`src/rtl/pd_stream_arbiter.sv`:
```
// pd_stream_arbiter
//
// Round-robin, packet-locked arbiter. NUM_REQ producers of posit-decoded
// beats share one downstream normaliser/encoder. Once a requester is granted,
// the grant holds from the first beat of its packet through the beat that
// carries eow, so packets never interleave. Each new arbitration costs one
// IDLE cycle.
//
// Beat payload (DATA_W bits, MSB first):
//   {scale[SCALE_W], fraction[FRAC_W], NaR, sign, zero, guard, round, sticky}
//
// Ports:
//   clk        rising-edge clock
//   rst_n      asynchronous active-low reset
//   s_rts      per-requester ready-to-send
//   s_rtr      per-requester ready-to-receive; only the granted bit can be set
//   s_sow      per-requester start-of-word (first beat of a packet)
//   s_eow      per-requester end-of-word (last beat of a packet)
//   s_data     packed payloads; requester i is at [i*DATA_W +: DATA_W]
//   m_rts      downstream ready-to-send
//   m_rtr      downstream ready-to-receive
//   m_sow      downstream start-of-word
//   m_eow      downstream end-of-word
//   m_data     downstream payload
//   grant_idx  granted requester; meaningful while busy=1
//   busy       1 while a packet is locked
module pd_stream_arbiter #(
    parameter int NUM_REQ = 4,
    parameter int SCALE_W = 6,
    parameter int FRAC_W  = 13,
    localparam int DATA_W = SCALE_W + FRAC_W + 6,
    localparam int IDX_W  = $clog2(NUM_REQ)
) (
    input  logic                      clk,
    input  logic                      rst_n,
    input  logic [NUM_REQ-1:0]        s_rts,
    output logic [NUM_REQ-1:0]        s_rtr,
    input  logic [NUM_REQ-1:0]        s_sow,
    input  logic [NUM_REQ-1:0]        s_eow,
    input  logic [NUM_REQ*DATA_W-1:0] s_data,
    output logic                      m_rts,
    input  logic                      m_rtr,
    output logic                      m_sow,
    output logic                      m_eow,
    output logic [DATA_W-1:0]         m_data,
    output logic [IDX_W-1:0]          grant_idx,
    output logic                      busy
);

    typedef enum logic {
        ST_IDLE   = 1'b0,
        ST_LOCKED = 1'b1
    } state_t;

    state_t             r_state;
    logic [IDX_W-1:0]   r_grant_idx;
    logic [IDX_W-1:0]   r_last_idx;

    state_t             w_next_state;
    logic [IDX_W-1:0]   w_next_grant;
    logic [IDX_W-1:0]   w_next_last;
    logic [IDX_W-1:0]   w_cand;
    logic [IDX_W-1:0]   w_pick;
    logic               w_found;

    always_ff @(posedge clk or negedge rst_n) begin
        if (!rst_n) begin
            r_state     <= ST_IDLE;
            r_grant_idx <= '0;
            r_last_idx  <= IDX_W'(NUM_REQ - 1);
        end else begin
            r_state     <= w_next_state;
            r_grant_idx <= w_next_grant;
            r_last_idx  <= w_next_last;
        end
    end

    always_comb begin
        w_next_state = r_state;
        w_next_grant = r_grant_idx;
        w_next_last  = r_last_idx;
        w_cand       = '0;
        w_pick       = '0;
        w_found      = 1'b0;
        s_rtr        = '0;
        m_rts        = 1'b0;
        m_sow        = 1'b0;
        m_eow        = 1'b0;
        m_data       = '0;

        case (r_state)
            ST_IDLE: begin
                // Search starts one past the last packet's owner, so the
                // previous winner has the lowest priority this round.
                for (int k = 1; k <= NUM_REQ; k++) begin
                    w_cand = IDX_W'((int'(r_last_idx) + k) % NUM_REQ);
                    if (!w_found && s_rts[w_cand]) begin
                        w_found = 1'b1;
                        w_pick  = w_cand;
                    end
                end
                if (w_found) begin
                    w_next_state = ST_LOCKED;
                    w_next_grant = w_pick;
                end
            end

            ST_LOCKED: begin
                m_rts              = s_rts[r_grant_idx];
                m_sow              = s_sow[r_grant_idx];
                m_eow              = s_eow[r_grant_idx];
                m_data             = s_data[r_grant_idx*DATA_W +: DATA_W];
                s_rtr[r_grant_idx] = m_rtr;
                // Release only on the eow beat actually transferring; a
                // stalled eow beat keeps the lock.
                if (s_rts[r_grant_idx] && m_rtr && s_eow[r_grant_idx]) begin
                    w_next_state = ST_IDLE;
                    w_next_last  = r_grant_idx;
                end
            end

            default: begin
                w_next_state = ST_IDLE;
            end
        endcase
    end

    assign grant_idx = r_grant_idx;
    assign busy      = (r_state == ST_LOCKED);

endmodule

```
`config.mk`:
```
export PLATFORM = asap7
export DESIGN_NAME = pd_stream_arbiter
export DESIGN_NICKNAME = d
export VERILOG_FILES = /design/src/rtl/pd_stream_arbiter.sv
export SDC_FILE = /design/constraint.sdc
export NUM_CORES = 1
export LEC_CHECK = 0
export BUFFER_PORTS_ARGS = -buffer_cell BUFx2_ASAP7_75t_R
export CAP_MARGIN = 30
export CORE_MARGIN = 1
export CORE_UTILIZATION = 30
export CORNER = WC
export CTS_BUF_LIST = BUFx4_ASAP7_75t_R
export DETAILED_ROUTE_END_ITERATION = 10
export PLACE_DENSITY = 0.61
export SLEW_MARGIN = 0
export SYNTH_ARGS = -nofsm -noshare
export SYNTH_HDL_FRONTEND = slang
export SYNTH_SLANG_ARGS = --single-unit
```
`constraint.sdc`:
```
# times in ps, capacitances in fF
create_clock -name clk -period 500 [get_ports clk]
set_input_delay 100 -clock clk [delete_from_list [all_inputs] [get_ports clk]]
set_output_delay 100 -clock clk [all_outputs]
set_load 2 [all_outputs]
```
==> reports/qor.txt <==
Final WL = 809 um
Main combinational cell family by area after synthesis = compound AO/OA/AOI/OAI gates
Ports = 150
Upper clock frequency limit = 1930 MHz
Synth Cell Area = 24.6 um2
Reg-to-reg critical path endpoint = r_last_idx[1]
Most common cell in the netlist = AO21x1
Async S/R FF share, synth = 100%
Critical Path Slowest Stage Cell = DFFASRHQNx1
Cells on worst reg2reg path = 7
First-pass GRT wire length = 1240 um
Cells after synthesis = 261
Cts hold-fix bufs = 0
Setup violations, final = 26
Period utilization = 104%
Reg clk slew, reported paths = 17 ps
Failing checks = negative setup slack
Final setup margin = -19.4 ps
Top cells by count, synth = AO21x1, AND2x2, BUFx2
Worst Path Arrival = 419 ps
CTS tree = built
FF+latch count, synth = 5
Placer Congestion = 0.516
FILL cells = 509
Initial Utilization = 30.6%
Share of cells above drive strength 1 = 74.2%
Outcome = finished, violations left
FP Rows = 33
CTS root buffer = BUFx4
Skew-Pair Late Insertion Delay = 64 ps
Max-cap viol count = 0
Area grow syn2layout = 57.1%
Max Used Layer = M5
Ant. Diodes = 0
Fin util = 48.1%
Setup crit start = grant_idx[0]
Reg2reg start = grant_idx[0]
Final Hold Viols = 0
Unrepaired setup endpoints after global routing = true
Post-synthesis sequential area ratio = 7.71%
Worst Setup Path Type = flop to output port
Fin. max-slew vios = 0
Number of remaining DRC errors = 0
Lkg Pwr = 508 nW
CP max stage delay = 91 ps
Post-route minimum period = 519 ps
HPWL after DPL = 616 um
Post-route ant nets = 0
Die width = 11.1 um
Worst EP required = 400 ps
Initial DRC Count = 47
Worst-margin pin slew = 146 ps
Largest net degree at the start of global routing = 38
Worst-path maximum fanout = 37
Top cells by area, synth = AO21x1, AND2x2, OA211x2, BUFx2, OR2x2
Synth Warn # = 1
CP Launch Type = flop
Adder-cell share of the synthesized area = 0%
Main synth FF type = DFFASRHQNx1
Post-synth top area cell = AO21x1
CTS Sinks = 5
Vias in the first global route = 2737
Hold Path Class = input pin to async pin
Setup crit end kind = output port
Slew HR = 54.5%
R2R setup slack = 61 ps
Wire length on M4 = 99 um
Complex-gate fraction of the synthesized area = 38.0%
Yosys cell types = 21
Share of Yosys cell area claimed by the top area cell type = 19.9%
First-pass DRT Iterations = 3
Nets = 508
Final total negative setup slack = -399 ps
Cts bufs inserted = 3
Worst hold slack = 29.9 ps
M2 wire length = 297 um
Skew final = 1.50 ps
Die area = 122 um2
Final Power = 0.000416 W
H-tree Lvls = 1
Avg WL per Cell = 1.77 um
Mean Syn Cell Area = 0.0942 um2
Global route overflow = 0
Vias = 2716
Pwr dens = 10800 mW/mm2
Placeable core area = 80.4 um2
Worst-path cell chain = BUFx6f > INVx2 > BUFx12f > AO21x1 > OR2x2 > OA211x2 > BUFx2
Port Buf Inserts = 149
Longest Clk Path Bufs = 2
M3 WL = 346 um
Simple-Gate Fraction of Synth Area = 35.8%
Overall Global Routing Usage = 7.68%
Die height = 11.1 um
Max VDD drop = 0.00222 V
Post-synthesis xor/xnor area fraction = 0%
Vias/cell = 5.93
## metrics by stage
| stage | setup slack, ps | std cells | instance area, um2 |
|---|---|---|---|
| 6_report | -19.4 | 458 | 38.6 |
| 5_1_grt | -27.6 | 458 | 38.6 |
| 4_1_cts | -19.9 | 453 | 37.1 |
| 3_5_place_dp | 27.8 | 441 | 34.6 |
| 3_3_place_gp | 30.1 | 441 | 34.6 |
| 2_1_floorplan | 31.7 | 265 | 24.8 |
## placed cells by master (no fill, tap or decap)
cell / count
AO21x1: 56
BUFx12f: 3
BUFx3: 7
AO221x1: 1
AND2x4: 7
NAND2x1: 9
AND2x2: 46
OA21x2: 3
INVx2: 2
OR2x2: 27
AOI22x1: 1
OAI21x1: 1
BUFx4: 4
AND4x1: 1
BUFx2: 135
BUFx6f: 26
OR5x1: 1
AND3x1: 4
TIEHIx1: 5
OR3x1: 5
AO32x1: 1
DFFASRHQNx1: 5
INVx1: 11
OA211x2: 31
## registers in the layout, summed over array words and instances, names as in the netlist
register / flops
r_last_idx: 2
busy: 1
grant_idx: 2
## what timing repair did
item | in CTS | in global routing
endpoints found under the setup margin | 28 | 29
pin swaps | 0 | 8
setup buffers | 6 | 3
cloned | 2 | 2
gates resized for setup | 46 | 23
## where the power goes
part	internal (W)	switching, W	leakage [nW]
combinational	0.000233	0.000146	488
clock	0.0000111	0.00000380	6.60
sequential	0.0000159	0.00000581	13.3
## metal layers
layer	up-vias	track usage, %
M7	-	0
M3	206	14.3
M6	0	0
M1	1121	-
M4	81	3.12
M2	1308	16.5
M5	0	3.79
## final cells by class
type | instances | area, um2 | area share [%]
multi-input cells | 194 | 18.5 | 48.0
repair buffers | 171 | 15.0 | 38.9
well taps | 66 | 1.92 | 4.98
flip-flops and latches | 5 | 1.90 | 4.91
inverters | 13 | 0.598 | 1.55
clock buffers | 4 | 0.408 | 1.06
tie cells | 5 | 0.219 | 0.566
## worst max path at each step
| stage | end | slack, ps | depth (start not counted) |
|---|---|---|---|
| floorplan | m_data[0] | 32 | 7 |
| global placement | m_data[24] | 30 | 6 |
| detailed placement | m_data[9] | 28 | 6 |
| CTS | m_data[15] | -20 | 7 |
| global route | m_data[17] | -28 | 7 |
| finish | m_data[14] | -19 | 7 |
## kinds of logic (layout without fill, tap and decap cells)
group           Yosys count  after routing
buf+inv                  61            188
flops                     5              5
other cells               1              5
compound gates           94             94
simple gates            100            100
## critical path: cells and delay by family (launching register included)
family	cells	cell delay, ps
buffers and inverters	4	132
DFF	1	91
AOI/OAI and AO/OA	2	90
and+or+nand+nor	1	33
Power figures use the tool's default switching activity.
